--- src/rtl/draw_scheduler_pkg.sv ---
// Shared types and constants for the draw scheduler: FSM encoding, VGA field
// widths, default sizing, and the next-set-bit client selector.
package draw_scheduler_pkg;

    typedef enum logic [2:0] {
        S_IDLE        = 3'd0,
        S_ERASE_START = 3'd1,
        S_ERASE_WAIT  = 3'd2,
        S_MOVE        = 3'd3,
        S_DRAW_START  = 3'd4,
        S_DRAW_WAIT   = 3'd5
    } state_t;

    localparam logic [2:0] BLACK       = 3'b000;
    localparam int         VGA_XW      = 8;
    localparam int         VGA_YW      = 7;
    localparam int         DEF_NCLIENT = 3;
    localparam int         DEF_TIMEOUT = 1024;

    // Selector works on a fixed-width mask; SEL_NONE means "no bit found".
    localparam int                MAX_CLIENT = 16;
    localparam int                SEL_W      = 5;
    localparam logic [SEL_W-1:0]  SEL_NONE   = SEL_W'(MAX_CLIENT);

    function automatic logic [SEL_W-1:0] next_set_bit(
        input logic [MAX_CLIENT-1:0] mask,
        input logic [SEL_W-1:0]      from
    );
        logic [SEL_W-1:0] sel;
        sel = SEL_NONE;
        for (int i = MAX_CLIENT - 1; i >= 0; i--) begin
            if (mask[i] && (SEL_W'(i) >= from)) begin
                sel = SEL_W'(i);
            end
        end
        return sel;
    endfunction

endpackage

--- src/rtl/draw_scheduler_watchdog.sv ---
// Per-client wait watchdog: counts WAIT cycles and flags the terminal count
// so a client that never reports done cannot stall the frame.
module draw_watchdog
    import draw_scheduler_pkg::*;
#(
    parameter int TIMEOUT = DEF_TIMEOUT
) (
    input  logic clk,
    input  logic reset,
    input  logic clear,
    input  logic enable,
    output logic tc
);

    localparam int CW = (TIMEOUT > 2) ? $clog2(TIMEOUT) : 1;

    logic [CW-1:0] r_count;

    always_ff @(posedge clk or posedge reset) begin
        if (reset) begin
            r_count <= '0;
        end else if (clear) begin
            r_count <= '0;
        end else if (enable && !tc) begin
            r_count <= r_count + 1'b1;
        end
    end

    assign tc = (r_count == CW'(TIMEOUT - 1));

endmodule

--- src/rtl/draw_scheduler.sv ---
// Frame scheduler: per frame, erases each enabled client in index order,
// pulses a position update, then redraws them, muxing the shared VGA plot port.
module draw_scheduler
    import draw_scheduler_pkg::*;
#(
    parameter int NCLIENT = DEF_NCLIENT,
    parameter int TIMEOUT = DEF_TIMEOUT
) (
    input  logic                    clk,
    input  logic                    reset,
    input  logic                    frame_tick,
    input  logic [NCLIENT-1:0]      client_en,
    input  logic [NCLIENT-1:0]      done,
    input  logic [NCLIENT*10-1:0]   cx,
    input  logic [NCLIENT*10-1:0]   cy,
    input  logic [NCLIENT*3-1:0]    ccolour,
    input  logic [NCLIENT-1:0]      cwren,
    output logic [NCLIENT-1:0]      draw,
    output logic [NCLIENT-1:0]      move_en,
    output logic [VGA_XW-1:0]       vga_x,
    output logic [VGA_YW-1:0]       vga_y,
    output logic [2:0]              vga_colour,
    output logic                    vga_plot,
    output logic                    busy,
    output logic                    overrun,
    output logic                    timeout_err
);

    localparam int IDXW = (NCLIENT > 1) ? $clog2(NCLIENT) : 1;

    state_t              r_state;
    logic [IDXW-1:0]     r_idx;
    logic [NCLIENT-1:0]  r_frame_mask;
    logic                r_pending;
    logic                r_overrun;
    logic                r_timeout_err;
    logic [VGA_XW-1:0]   r_vga_x;
    logic [VGA_YW-1:0]   r_vga_y;
    logic [2:0]          r_vga_colour;
    logic                r_vga_plot;

    state_t              w_state_next;
    logic [IDXW-1:0]     w_idx_next;
    logic [NCLIENT-1:0]  w_frame_mask_next;
    logic                w_pending_next;
    logic                w_overrun_next;
    logic                w_timeout_err_next;

    logic [VGA_XW-1:0]   w_cx     [NCLIENT];
    logic [VGA_YW-1:0]   w_cy     [NCLIENT];
    logic [2:0]          w_colour [NCLIENT];

    logic [SEL_W-1:0]    w_first_en;
    logic [SEL_W-1:0]    w_first_mask;
    logic [SEL_W-1:0]    w_next_sel;
    logic                w_in_wait;
    logic                w_wd_tc;
    logic                w_advance;
    logic                w_start;
    logic [NCLIENT-1:0]  w_draw;
    logic [NCLIENT-1:0]  w_move_en;
    logic                w_busy;

    // Only the low VGA-width bits of each coordinate reach the port; the rest
    // are deliberately dropped (truncation, not clamping).
    for (genvar gi = 0; gi < NCLIENT; gi++) begin : g_unpack
        assign w_cx[gi]     = cx[gi*10 +: VGA_XW];
        assign w_cy[gi]     = cy[gi*10 +: VGA_YW];
        assign w_colour[gi] = ccolour[gi*3 +: 3];
    end

    logic w_unused_bits;
    assign w_unused_bits = &{1'b0, cx, cy, w_first_en, w_first_mask, w_next_sel};

    assign w_first_en   = next_set_bit(MAX_CLIENT'(client_en), '0);
    assign w_first_mask = next_set_bit(MAX_CLIENT'(r_frame_mask), '0);
    assign w_next_sel   = next_set_bit(MAX_CLIENT'(r_frame_mask), SEL_W'(r_idx) + 1'b1);

    assign w_in_wait = (r_state == S_ERASE_WAIT) || (r_state == S_DRAW_WAIT);
    assign w_start   = frame_tick || r_pending;
    assign w_advance = w_in_wait && (done[r_idx] || w_wd_tc);

    draw_watchdog #(
        .TIMEOUT (TIMEOUT)
    ) u_watchdog (
        .clk    (clk),
        .reset  (reset),
        .clear  (!w_in_wait),
        .enable (w_in_wait),
        .tc     (w_wd_tc)
    );

    always_ff @(posedge clk or posedge reset) begin
        if (reset) begin
            r_state       <= S_IDLE;
            r_idx         <= '0;
            r_frame_mask  <= '0;
            r_pending     <= 1'b0;
            r_overrun     <= 1'b0;
            r_timeout_err <= 1'b0;
        end else begin
            r_state       <= w_state_next;
            r_idx         <= w_idx_next;
            r_frame_mask  <= w_frame_mask_next;
            r_pending     <= w_pending_next;
            r_overrun     <= w_overrun_next;
            r_timeout_err <= w_timeout_err_next;
        end
    end

    always_comb begin
        w_state_next       = r_state;
        w_idx_next         = r_idx;
        w_frame_mask_next  = r_frame_mask;
        w_pending_next     = r_pending;
        w_overrun_next     = r_overrun;
        w_timeout_err_next = r_timeout_err;

        // A tick while busy is remembered once; extra ticks just fold in.
        if ((r_state != S_IDLE) && frame_tick) begin
            w_overrun_next = 1'b1;
            w_pending_next = 1'b1;
        end
        if (w_advance && w_wd_tc) begin
            w_timeout_err_next = 1'b1;
        end

        case (r_state)
            S_IDLE: begin
                if (w_start) begin
                    w_frame_mask_next = client_en;
                    w_pending_next    = 1'b0;
                    if (client_en == '0) begin
                        w_idx_next   = '0;
                        w_state_next = S_MOVE;
                    end else begin
                        w_idx_next   = w_first_en[IDXW-1:0];
                        w_state_next = S_ERASE_START;
                    end
                end
            end
            S_ERASE_START: w_state_next = S_ERASE_WAIT;
            S_ERASE_WAIT: begin
                if (w_advance) begin
                    if (w_next_sel != SEL_NONE) begin
                        w_idx_next   = w_next_sel[IDXW-1:0];
                        w_state_next = S_ERASE_START;
                    end else begin
                        w_state_next = S_MOVE;
                    end
                end
            end
            S_MOVE: begin
                if (r_frame_mask == '0) begin
                    w_idx_next   = '0;
                    w_state_next = S_IDLE;
                end else begin
                    w_idx_next   = w_first_mask[IDXW-1:0];
                    w_state_next = S_DRAW_START;
                end
            end
            S_DRAW_START: w_state_next = S_DRAW_WAIT;
            S_DRAW_WAIT: begin
                if (w_advance) begin
                    if (w_next_sel != SEL_NONE) begin
                        w_idx_next   = w_next_sel[IDXW-1:0];
                        w_state_next = S_DRAW_START;
                    end else begin
                        w_state_next = S_IDLE;
                    end
                end
            end
            default: w_state_next = S_IDLE;
        endcase
    end

    always_comb begin
        w_draw    = '0;
        w_move_en = '0;
        w_busy    = (r_state != S_IDLE);
        if ((r_state == S_ERASE_START) || (r_state == S_DRAW_START)) begin
            w_draw[r_idx] = 1'b1;
        end
        if (r_state == S_MOVE) begin
            w_move_en = r_frame_mask;
        end
    end

    always_ff @(posedge clk or posedge reset) begin
        if (reset) begin
            r_vga_x      <= '0;
            r_vga_y      <= '0;
            r_vga_colour <= BLACK;
            r_vga_plot   <= 1'b0;
        end else if (w_in_wait) begin
            r_vga_x      <= w_cx[r_idx];
            r_vga_y      <= w_cy[r_idx];
            r_vga_colour <= (r_state == S_ERASE_WAIT) ? BLACK : w_colour[r_idx];
            r_vga_plot   <= cwren[r_idx];
        end else begin
            r_vga_plot   <= 1'b0;
        end
    end

    assign draw        = w_draw;
    assign move_en     = w_move_en;
    assign busy        = w_busy;
    assign overrun     = r_overrun;
    assign timeout_err = r_timeout_err;
    assign vga_x       = r_vga_x;
    assign vga_y       = r_vga_y;
    assign vga_colour  = r_vga_colour;
    assign vga_plot    = r_vga_plot;

endmodule

--- config.mk ---
export PLATFORM = ihp-sg13g2
export DESIGN_NAME = draw_scheduler
export DESIGN_NICKNAME = d
export VERILOG_FILES = /design/src/rtl/draw_scheduler_pkg.sv /design/src/rtl/draw_scheduler_watchdog.sv /design/src/rtl/draw_scheduler.sv
export SDC_FILE = /design/constraint.sdc
export NUM_CORES = 1
export LEC_CHECK = 0
export ABC_AREA = 1
export ABC_CLOCK_PERIOD_IN_PS = 1400
export BUFFER_PORTS_ARGS = -buffer_cell sg13g2_buf_2
export CAP_MARGIN = 20
export CORE_AREA = 20 20 136 93
export CTS_CLUSTER_SIZE = 5
export DETAILED_ROUTE_END_ITERATION = 16
export DIE_AREA = 0 0 156 113
export MAX_ROUTING_LAYER = Metal4
export PLACE_DENSITY = 0.78
export SYNTH_ARGS = -nofsm -noshare
export SYNTH_HDL_FRONTEND = slang
export SYNTH_SLANG_ARGS = --single-unit
--- constraint.sdc ---
create_clock -name clk -period 1.4 [get_ports clk]
set_input_delay 0.14 -clock clk [delete_from_list [all_inputs] [get_ports clk]]
set_output_delay 0.14 -clock clk [all_outputs]
set_load 0.02 [all_outputs]
==> results of run 1 <==
registers in the layout, summed over array words and instances, names as in the netlist:
signal,count
r_frame_mask,3
timeout_err,1
r_state,3
vga_plot,1
u_watchdog.r_count,10
vga_colour,3
r_pending,1
r_idx,2
vga_x,8
overrun,1
vga_y,7
cell usage in the layout, fill, tap and decap left out:
cell	Yosys	final
a221oi_1	21	21
buf_1	10	35
inv_1	20	20
a21oi_1	28	28
nor3_1	4	3
a22oi_1	1	1
nand3_1	11	11
mux2_1	1	1
xnor2_1	3	3
nand2_1	18	18
a21o_1	2	2
nor2_2	1	1
nor2_1	24	24
nand2_2	2	2
o21ai_1	16	16
nor2b_1	23	23
buf_2	0	97
nand4_1	3	3
buf_4	1	9
dfrbpq_1	40	40
nand2b_1	5	5
nor3_2	2	3
inv_2	2	2
critical path: cells and delay by family (launching register included):
family	cells	cell delay, ns
compound gates	1	0.05
simple gates	6	0.76
buf+inv	2	0.21
flops	1	0.21
metal layers:
layer | vias to the layer above | wire, um
Metal2 | 917 | 4370
Metal4 | 0 | 79
Metal5 | - | 0
Metal1 | 1123 | -
Metal3 | 20 | 4730
worst paths after layout:
check	startpoint	end	slack (ns)	cells past startpoint
worst max-delay path	u_watchdog.r_count[0]	r_state[1]	0.07	9
worst min-delay path	client_en[1]	r_frame_mask[1]	0.12	3
worst max register to register	u_watchdog.r_count[0]	r_state[1]	0.07	9
worst min register to register	overrun	overrun	0.29	1
max in group asynchronous	reset	vga_x[7]	0.82	4
min in group asynchronous	reset	timeout_err	0.14	2
cell type report:
cell class | instances | area, um^2 | share of cell area, %
sequential | 40 | 1960 | 39.6
inverter | 22 | 123 | 2.49
multi-input combinational | 165 | 1600 | 32.4
timing repair buffer | 132 | 1130 | 22.9
clock buffer | 9 | 131 | 2.64
logic make-up (layout without fill, tap and decap cells):
kind of cell | Yosys count | count (layout)
and+or+nand+nor | 93 | 93
AOI/OAI and AO/OA | 68 | 68
DFF | 40 | 40
buffers and inverters | 33 | 163
xor gates and xnor gates | 3 | 3
muxes | 1 | 1
report_power, final:
part           total (mW)  internal, mW  switching, mW
logic                1.69         0.658           1.03
clock network       0.477         0.235          0.242
registers            2.25          2.10          0.152
total                4.42          2.99           1.43
timing repair:
item | in CTS | in global routing
setup endpoints to repair | 0 | 9
hold endpoints to repair | 0 | 0
setup buffers | 0 | 9
resized for setup | 0 | 4
==> results.toml, run 1 <==
[cts]
clk_pin_slew_ns = 0.04
clk_latency_ns = 0.22
cts_hold_buf = 0
clock_tree.buffer_depth = 2
cts_root_buf = "buf_4"
cts_tree = "done"
cts_sinks = 40
cts_max_level = 3
numCtsBuffers = 9

[timing]
fin_tns_setup_ns = 0
setup_slack_ns = 0.0674
fanout_violations = 0
hold_viol_final = 0
fin_crit_sh_pct = 95.2
grt_setup_unrepaired = "yes"
fmax_ghz = 0.750
finalCriticalPeriod_ns = 1.33
worst_slew_pin_slew_ns = 0.341
timing.hold.ws_ns = 0.122
drv_slew = 0
final-setup-viol-count = 0
skew_ns = 0.00558
relSlewSlack_pct = 86.4

[global_route]
metal4_usage_pct = 0
grt_start_max_net_pins = 9
grt_pass1_wl_um = 13800
antenna_found_initial = 0
grt.total_usage_pct = 9.82
grt_pass1_vias = 2199
grtUsagemetal3_pct = 12.8
busiest_layer = "Metal2"
grt_overflow = 0
use_metal2_pct = 15.7

[synthesis]
synth_mux_area_share_pct = 0.482
ys_top_cells_by_area = "dfrbpq_1 (52%), a221oi_1 (8.1%), a21oi_1 (6.7%)"
ys_seq_area_share_pct = 52.0
yosys.area_share.simple_pct = 21.1
synth_cells = 238
ys_types = 22
synth-compound-area-share_pct = 19.7
syn_nets = 319
synth_top_area_share_pct = 52.0
ys_ff_latch = 40
synthFlopType = "dfrbpq_1"
synth.most_common_cell = "dfrbpq_1"
avgSynthCellArea_um2 = 15.8
yosys_warnings = 1
synth_comb_area_leader = "simple AND/OR/NAND/NOR gates"
synth_commonest_cells = "dfrbpq_1 (40), a21oi_1 (28), nor2_1 (24), nor2b_1 (23), a221oi_1 (21)"
synthXorXnorAreaFrac_pct = 1.16
synthesis.area_um2 = 3760
yosysTopAreaCell = "dfrbpq_1"

[setup_path]
crit_fanout = 5
crit_path_cell_trace = "nand2_2 > nor3_2 > nand3_1 > nor3_2 > nand3_1 > nand3_1 > buf_1 > buf_1 > o21ai_1"
critical_path_arrival_ns = 1.44
slowest_stage = "dfrbpq_1"
required_ns = 1.51
critPathLaunchType = "flip-flop"
setup.worst_path.class = "reg -> reg"
worstSetupEndpointType = "flip-flop"
crit_top_cell = "nand3_1"
worst_path_largest_cell_delay_ns = 0.21

[drt]
drtIter0Drc = 110
route.vias.total = 2060
first_pass_iters = 4
routed_wl_um = 9180
drtAntennaViolNets = 0
wl_per_cell_um = 24.9
drc = 0
post_drt_via_cell_ratio = 5.60

[power_and_ir_drop]
total_power_mw = 4.42
ir_worst_vdd_uv = 9860
powerDensity_nw_per_um2 = 893
leakage_nw = 211

[min_path]
worst_hold_path_type = "in -> reg"

[placed_design]
placed_area_um2 = 4740
place.gp.congestion = 0.649
dp_hpwl_um = 7650
placedCellCount = 350
place.port_buffers = 93
dp_slack_ns = 0.0456

[floorplan]
core_area_um2 = 7870
die_y_um = 113
taps = 0
die_width_um = 156
rows = 18
io_pins = 109
initial_core_util_pct = 47.8
die_area_um2 = 17600

[outcome]
status = "finished, final reports clean"

[cells_and_area]
antennaDiodeCount = 0
drive_gt1_share_pct = 31.0
fillers = 423
fin_cells = 368
area_growth_pct = 31.5
utilization_pct = 62.9
fin_area_um2 = 4950
fin_nets = 451

[job]
maxCapViolations = 0
No activity file was read; power rests on OpenSTA's default activity.
==> run 2, diff against run 1 <==
--- a/config.mk
+++ b/config.mk
@@ -14,7 +14,8 @@
 export DETAILED_ROUTE_END_ITERATION = 16
 export DIE_AREA = 0 0 156 113
 export MAX_ROUTING_LAYER = Metal4
-export PLACE_DENSITY = 0.78
+export PLACE_DENSITY = 0.91
+export REMOVE_ABC_BUFFERS = 1
 export SYNTH_ARGS = -nofsm -noshare
 export SYNTH_HDL_FRONTEND = slang
 export SYNTH_SLANG_ARGS = --single-unit
==> run 2 against run 1 <==
  * Final area is 0.37% higher
  * Via count increased by 2.1%
  * Sequential share of layout area decreased by 0.072 points
  * Critical endpoint is now r_state[2]
  * Largest power group unchanged
==> results.toml, run 2 (same netlist as run 1, synthesis figures left out) <==
[outcome]
status = "finished, final reports clean"

[timing]
fanout_violations = 0
finalCriticalPeriod_ns = 1.31
skew_ns = 0.00391
fmax_ghz = 0.765
worst_slew_pin_slew_ns = 0.321
drv_slew = 0
final-setup-viol-count = 0
relSlewSlack_pct = 87.2
hold_viol_final = 0
fin_crit_sh_pct = 93.4
setup_slack_ns = 0.0926

[min_path]
hp-start = "client_en[1]"
worst_hold_path_type = "in -> reg"

[setup_path]
rrSetupSlack_ns = 0.09
required_ns = 1.49
r2r-start = "r_state[1]"
crit_fanout = 7
endpoint = "r_state[2]"
regToRegEndpoint = "r_state[2]"
critPathLaunchType = "flip-flop"
reg2reg_depth = 8
critical_path_arrival_ns = 1.40
startpoint = "r_state[1]"
setup.worst_path.class = "reg -> reg"
worstSetupEndpointType = "flip-flop"

[floorplan]
die_width_um = 156
die_area_um2 = 17600
die_y_um = 113
io_pins = 109
taps = 0
core_area_um2 = 7870
initial_core_util_pct = 47.8
rows = 18

[drt]
first_pass_iters = 4
wl_per_cell_um = 26.0
drtAntennaViolNets = 0
post_drt_via_cell_ratio = 5.72
drc = 0
routed_wl_um = 9570
wl_metal2_um = 5180
wl_metal3_um = 4210
route.vias.total = 2104
dr.max_layer_used = "Metal4"
drtIter0Drc = 123
wl_metal4_um = 180

[global_route]
grt_pass1_vias = 2274
grt_pass1_wl_um = 14900
grt_start_max_net_pins = 9
grt.total_usage_pct = 10.7
antenna_found_initial = 0
grt_overflow = 0

[cts]
clk_latency_ns = 0.23
cts_tree = "done"
cts_sinks = 40
cts_root_buf = "buf_4"
numCtsBuffers = 9
clk_pin_slew_ns = 0.04
clock_tree.buffer_depth = 2
cts_max_level = 3

[cells_and_area]
final_common_cell = "buf_2"
final_cell_mix = "buf_2 (101), dfrbpq_1 (38), buf_1 (31)"
antennaDiodeCount = 0
area_growth_pct = 32.0
largest_register_ffs = 10
drive_gt1_share_pct = 33.2
max_flop_register = "u_watchdog.r_count"
fin_nets = 451
fin_area_um2 = 4970

[placed_design]
dp_slack_ns = -0.0663
place.port_buffers = 93
placed_area_um2 = 4720
place.gp.congestion = 0.726
dp_hpwl_um = 7760

[power_and_ir_drop]
ir_worst_vdd_uv = 11100
powerDensity_nw_per_um2 = 892
leakage_nw = 204

[job]
maxCapViolations = 0
[run 2: changes by cell type in the layout (fill, tap and decap cells not counted)]
| cell | delta |
|---|---|
| buf_1 | -4 |
| buf_2 | +4 |
| dfrbpq_1 | -2 |
| dfrbpq_2 | +2 |
| nor2_1 | -2 |
| nor2_2 | +2 |
[run 2: worst min path at each step]
stage | end | cells past startpoint
5_1_grt | r_frame_mask[1] | 3
4_1_cts | r_frame_mask[1] | 3
6_report | r_frame_mask[1] | 3
3_5_place_dp | timeout_err | 1
3_3_place_gp | overrun | 1
2_1_floorplan | r_pending | 2
[run 2: routing by layer]
layer,vias to the layer above,track usage (%)
Metal1,1120,-
Metal2,954,19.2
Metal4,0,0.0268
Metal3,30,12.2
Metal5,-,-
[run 2: timing repair]
item / CTS / global route
endpoints found under the setup margin: 5 / 31
setup buffers: 9 / 4
cloned: 0 / 0
gates resized for setup: 0 / 10
hold buffers: 0 / 0
pin swaps: 3 / 5
[run 2: per-stage QoR]
step,TNS (ns),util (%),power [mW],cells,hold WS (ns)
after floorplan,-0.00263,-,3.24,227,0.257
after global placement,0,60.0,3.86,347,0.272
after detailed placement,-0.164,60.0,3.93,347,0.276
after CTS,0,62.5,4.42,365,0.108
after global routing,-0.0162,63.1,4.71,368,0.0981
final,0,63.1,4.43,368,0.117
[run 2: layout make-up]
type | count | area (um^2)
Inverter | 22 | 123
Sequential cell | 40 | 1960
Clock buffer | 9 | 131
Multi-Input combinational cell | 165 | 1610
Fill cell | 443 | 2900
Timing Repair Buffer | 132 | 1140
[run 2: power breakdown]
group	total (mW)	internal (mW)	switching [mW]
clock network	0.479	0.235	0.243
registers	2.26	2.10	0.157
logic	1.69	0.659	1.04
total	4.43	3.00	1.44
[run 2: critical path, cell delays in order (launching register included)]
cell and delay, ns:
dfrbpq_1 0.23, inv_1 0.10, nor3_1 0.18, nor2_2 0.14
inv_2 0.05, nand3_1 0.22, nand2_2 0.10, nand2_1 0.09
o21ai_1 0.06
==> run 3, diff against run 2 <==
--- a/config.mk
+++ b/config.mk
@@ -7,14 +7,14 @@
 export LEC_CHECK = 0
 export ABC_AREA = 1
 export ABC_CLOCK_PERIOD_IN_PS = 1400
-export BUFFER_PORTS_ARGS = -buffer_cell sg13g2_buf_2
 export CAP_MARGIN = 20
-export CORE_AREA = 20 20 136 93
+export CORE_AREA = 20 20 101 104
 export CTS_CLUSTER_SIZE = 5
 export DETAILED_ROUTE_END_ITERATION = 16
-export DIE_AREA = 0 0 156 113
+export DIE_AREA = 0 0 121 124
+export DONT_BUFFER_PORTS = 1
 export MAX_ROUTING_LAYER = Metal4
-export PLACE_DENSITY = 0.91
+export PLACE_DENSITY = 0.88
 export REMOVE_ABC_BUFFERS = 1
 export SYNTH_ARGS = -nofsm -noshare
 export SYNTH_HDL_FRONTEND = slang
==> run 3 against run 2 <==
  * Non-clock buffer count shrank 97
  * Via count shrank 14%
  * Critical path depth grew 2
  * Register-to-register slack is essentially flat
  * Sequential power grew 8%
  * Core utilization grew 0.74 points
  * Largest power group unchanged
  * Highest routed layer unchanged
==> results.toml, run 3 (same netlist as run 1, synthesis figures left out) <==
[outcome]
status = "finished, final reports clean"

[cells_and_area]
fin_nets = 354
antennaDiodeCount = 0
final_cell_mix = "dfrbpq_1 (40), buf_1 (29), a21oi_1 (28)"
final_common_cell = "dfrbpq_1"
area_growth_pct = 8.58
drive_gt1_share_pct = 8.12
fin_area_um2 = 4090
max_flop_register = "u_watchdog.r_count"
largest_register_ffs = 10

[drt]
first_pass_iters = 4
wl_metal4_um = 187
post_drt_via_cell_ratio = 6.69
routed_wl_um = 8480
route.vias.total = 1812
drtAntennaViolNets = 0
drc = 0
wl_metal2_um = 4670
wl_metal3_um = 3620
wl_per_cell_um = 31.3
drtIter0Drc = 139

[job]
maxCapViolations = 0

[global_route]
grt_overflow = 0
grt.total_usage_pct = 10.6
grt_start_max_net_pins = 9
grt_pass1_wl_um = 12200
grt_pass1_vias = 1801
antenna_found_initial = 0

[setup_path]
crit_path_cell_trace = "nand2_2 > nor3_2 > nand3_1 > nor3_2 > nand3_1 > nand3_1 > buf_2 > nand2_2 > nand2_1 > o21ai_1"
r2r-start = "u_watchdog.r_count[0]"
critical_path_arrival_ns = 1.41
regToRegEndpoint = "r_state[0]"
crit_top_cell = "nand3_1"
crit_fanout = 4
rrSetupSlack_ns = 0.09
setup.worst_path.class = "reg -> reg"
slowest_stage = "dfrbpq_1"
worstSetupEndpointType = "flip-flop"
critPathLaunchType = "flip-flop"
required_ns = 1.50
reg2reg_depth = 10
worst_path_largest_cell_delay_ns = 0.21

[timing]
relSlewSlack_pct = 85.9
grt_setup_unrepaired = "yes"
fin_crit_sh_pct = 93.4
fmax_ghz = 0.765
skew_ns = 0.00467
final-setup-viol-count = 0
hold_viol_final = 0
finalCriticalPeriod_ns = 1.31
worst_slew_pin_slew_ns = 0.353
fin_tns_setup_ns = 0
drv_slew = 0
fanout_violations = 0
setup_slack_ns = 0.0929

[min_path]
min_path_cells = 1
worst_hold_path_type = "in -> reg"
holdPathEnd = "overrun"
hp-start = "frame_tick"

[floorplan]
taps = 0
rows = 21
initial_core_util_pct = 58.8
die_area_um2 = 15000
core_area_um2 = 6400
die_y_um = 124
die_width_um = 121
io_pins = 109

[placed_design]
place.port_buffers = 0
place.gp.congestion = 0.704
dp_slack_ns = 0.118
placed_area_um2 = 3930
dp_hpwl_um = 6980

[cts]
numCtsBuffers = 9
cts_sinks = 40
cts_root_buf = "buf_4"
clk_latency_ns = 0.22
cts_tree = "done"
clk_pin_slew_ns = 0.04
cts_hold_buf = 0
cts_max_level = 3
clock_tree.buffer_depth = 2

[power_and_ir_drop]
total_power_mw = 4.20
powerDensity_nw_per_um2 = 1030
ir_worst_vdd_uv = 7040
leakage_nw = 163
[run 3: cell types whose count changed in the layout (fill, tap and decap cells not counted), sizes merged]
cell,previous run,this run
buf,141,44
[run 3: area by class of cell]
type                            count  area (um^2)
Sequential cell                    40         1960
Fill cell                         331         2310
Timing Repair Buffer               35          279
Clock buffer                        9          131
Inverter                           22          123
Multi-Input combinational cell    165         1590
[run 3: worst max-delay path by stage]
stage                     slack, ns  cells after the start         end             startpoint
final                          0.09                     10  r_state[0]  u_watchdog.r_count[0]
after global routing         -0.006                     10  r_state[2]  u_watchdog.r_count[0]
after CTS                       0.1                     10    vga_y[6]             r_state[2]
after detailed placement       0.12                     10    vga_y[6]             r_state[2]
after global placement         0.18                      9    r_idx[0]  u_watchdog.r_count[0]
after floorplan              -0.001                      9    r_idx[0]  u_watchdog.r_count[0]
[run 3: routing by layer]
layer,vias to the layer above,part of all wire [%],track usage (%)
Metal5,-,0,-
Metal4,0,2.2,0
Metal3,30,43,11.6
Metal2,851,55,20.0
Metal1,931,-,-
[run 3: timing repair]
item	CTS	global route
gates resized for setup	0	1
setup buffers	0	3
endpoints found under the setup margin	0	3
[run 3: worst max-delay path: cells and delay by family (launching register included)]
| kind | cells | cell delay, ns |
|---|---|---|
| AOI/OAI and AO/OA | 1 | 0.05 |
| and+or+nand+nor | 8 | 0.82 |
| buffers and inverters | 1 | 0.11 |
| DFF | 1 | 0.21 |
[run 3: stage by stage]
stage                     hold slack [ns]  util (%)  std cells
final                              0.0499      63.9        271
after global routing               0.0326      63.9        271
after CTS                          0.0429      63.5        268
after detailed placement            0.277      61.4        259
after global placement              0.259      61.4        259
after floorplan                     0.257         -        227
[run 3: power breakdown]
group | total, mW | switching (mW) | internal (mW)
registers | 2.45 | 0.342 | 2.10
clock network | 0.480 | 0.245 | 0.235
logic | 1.27 | 0.786 | 0.483
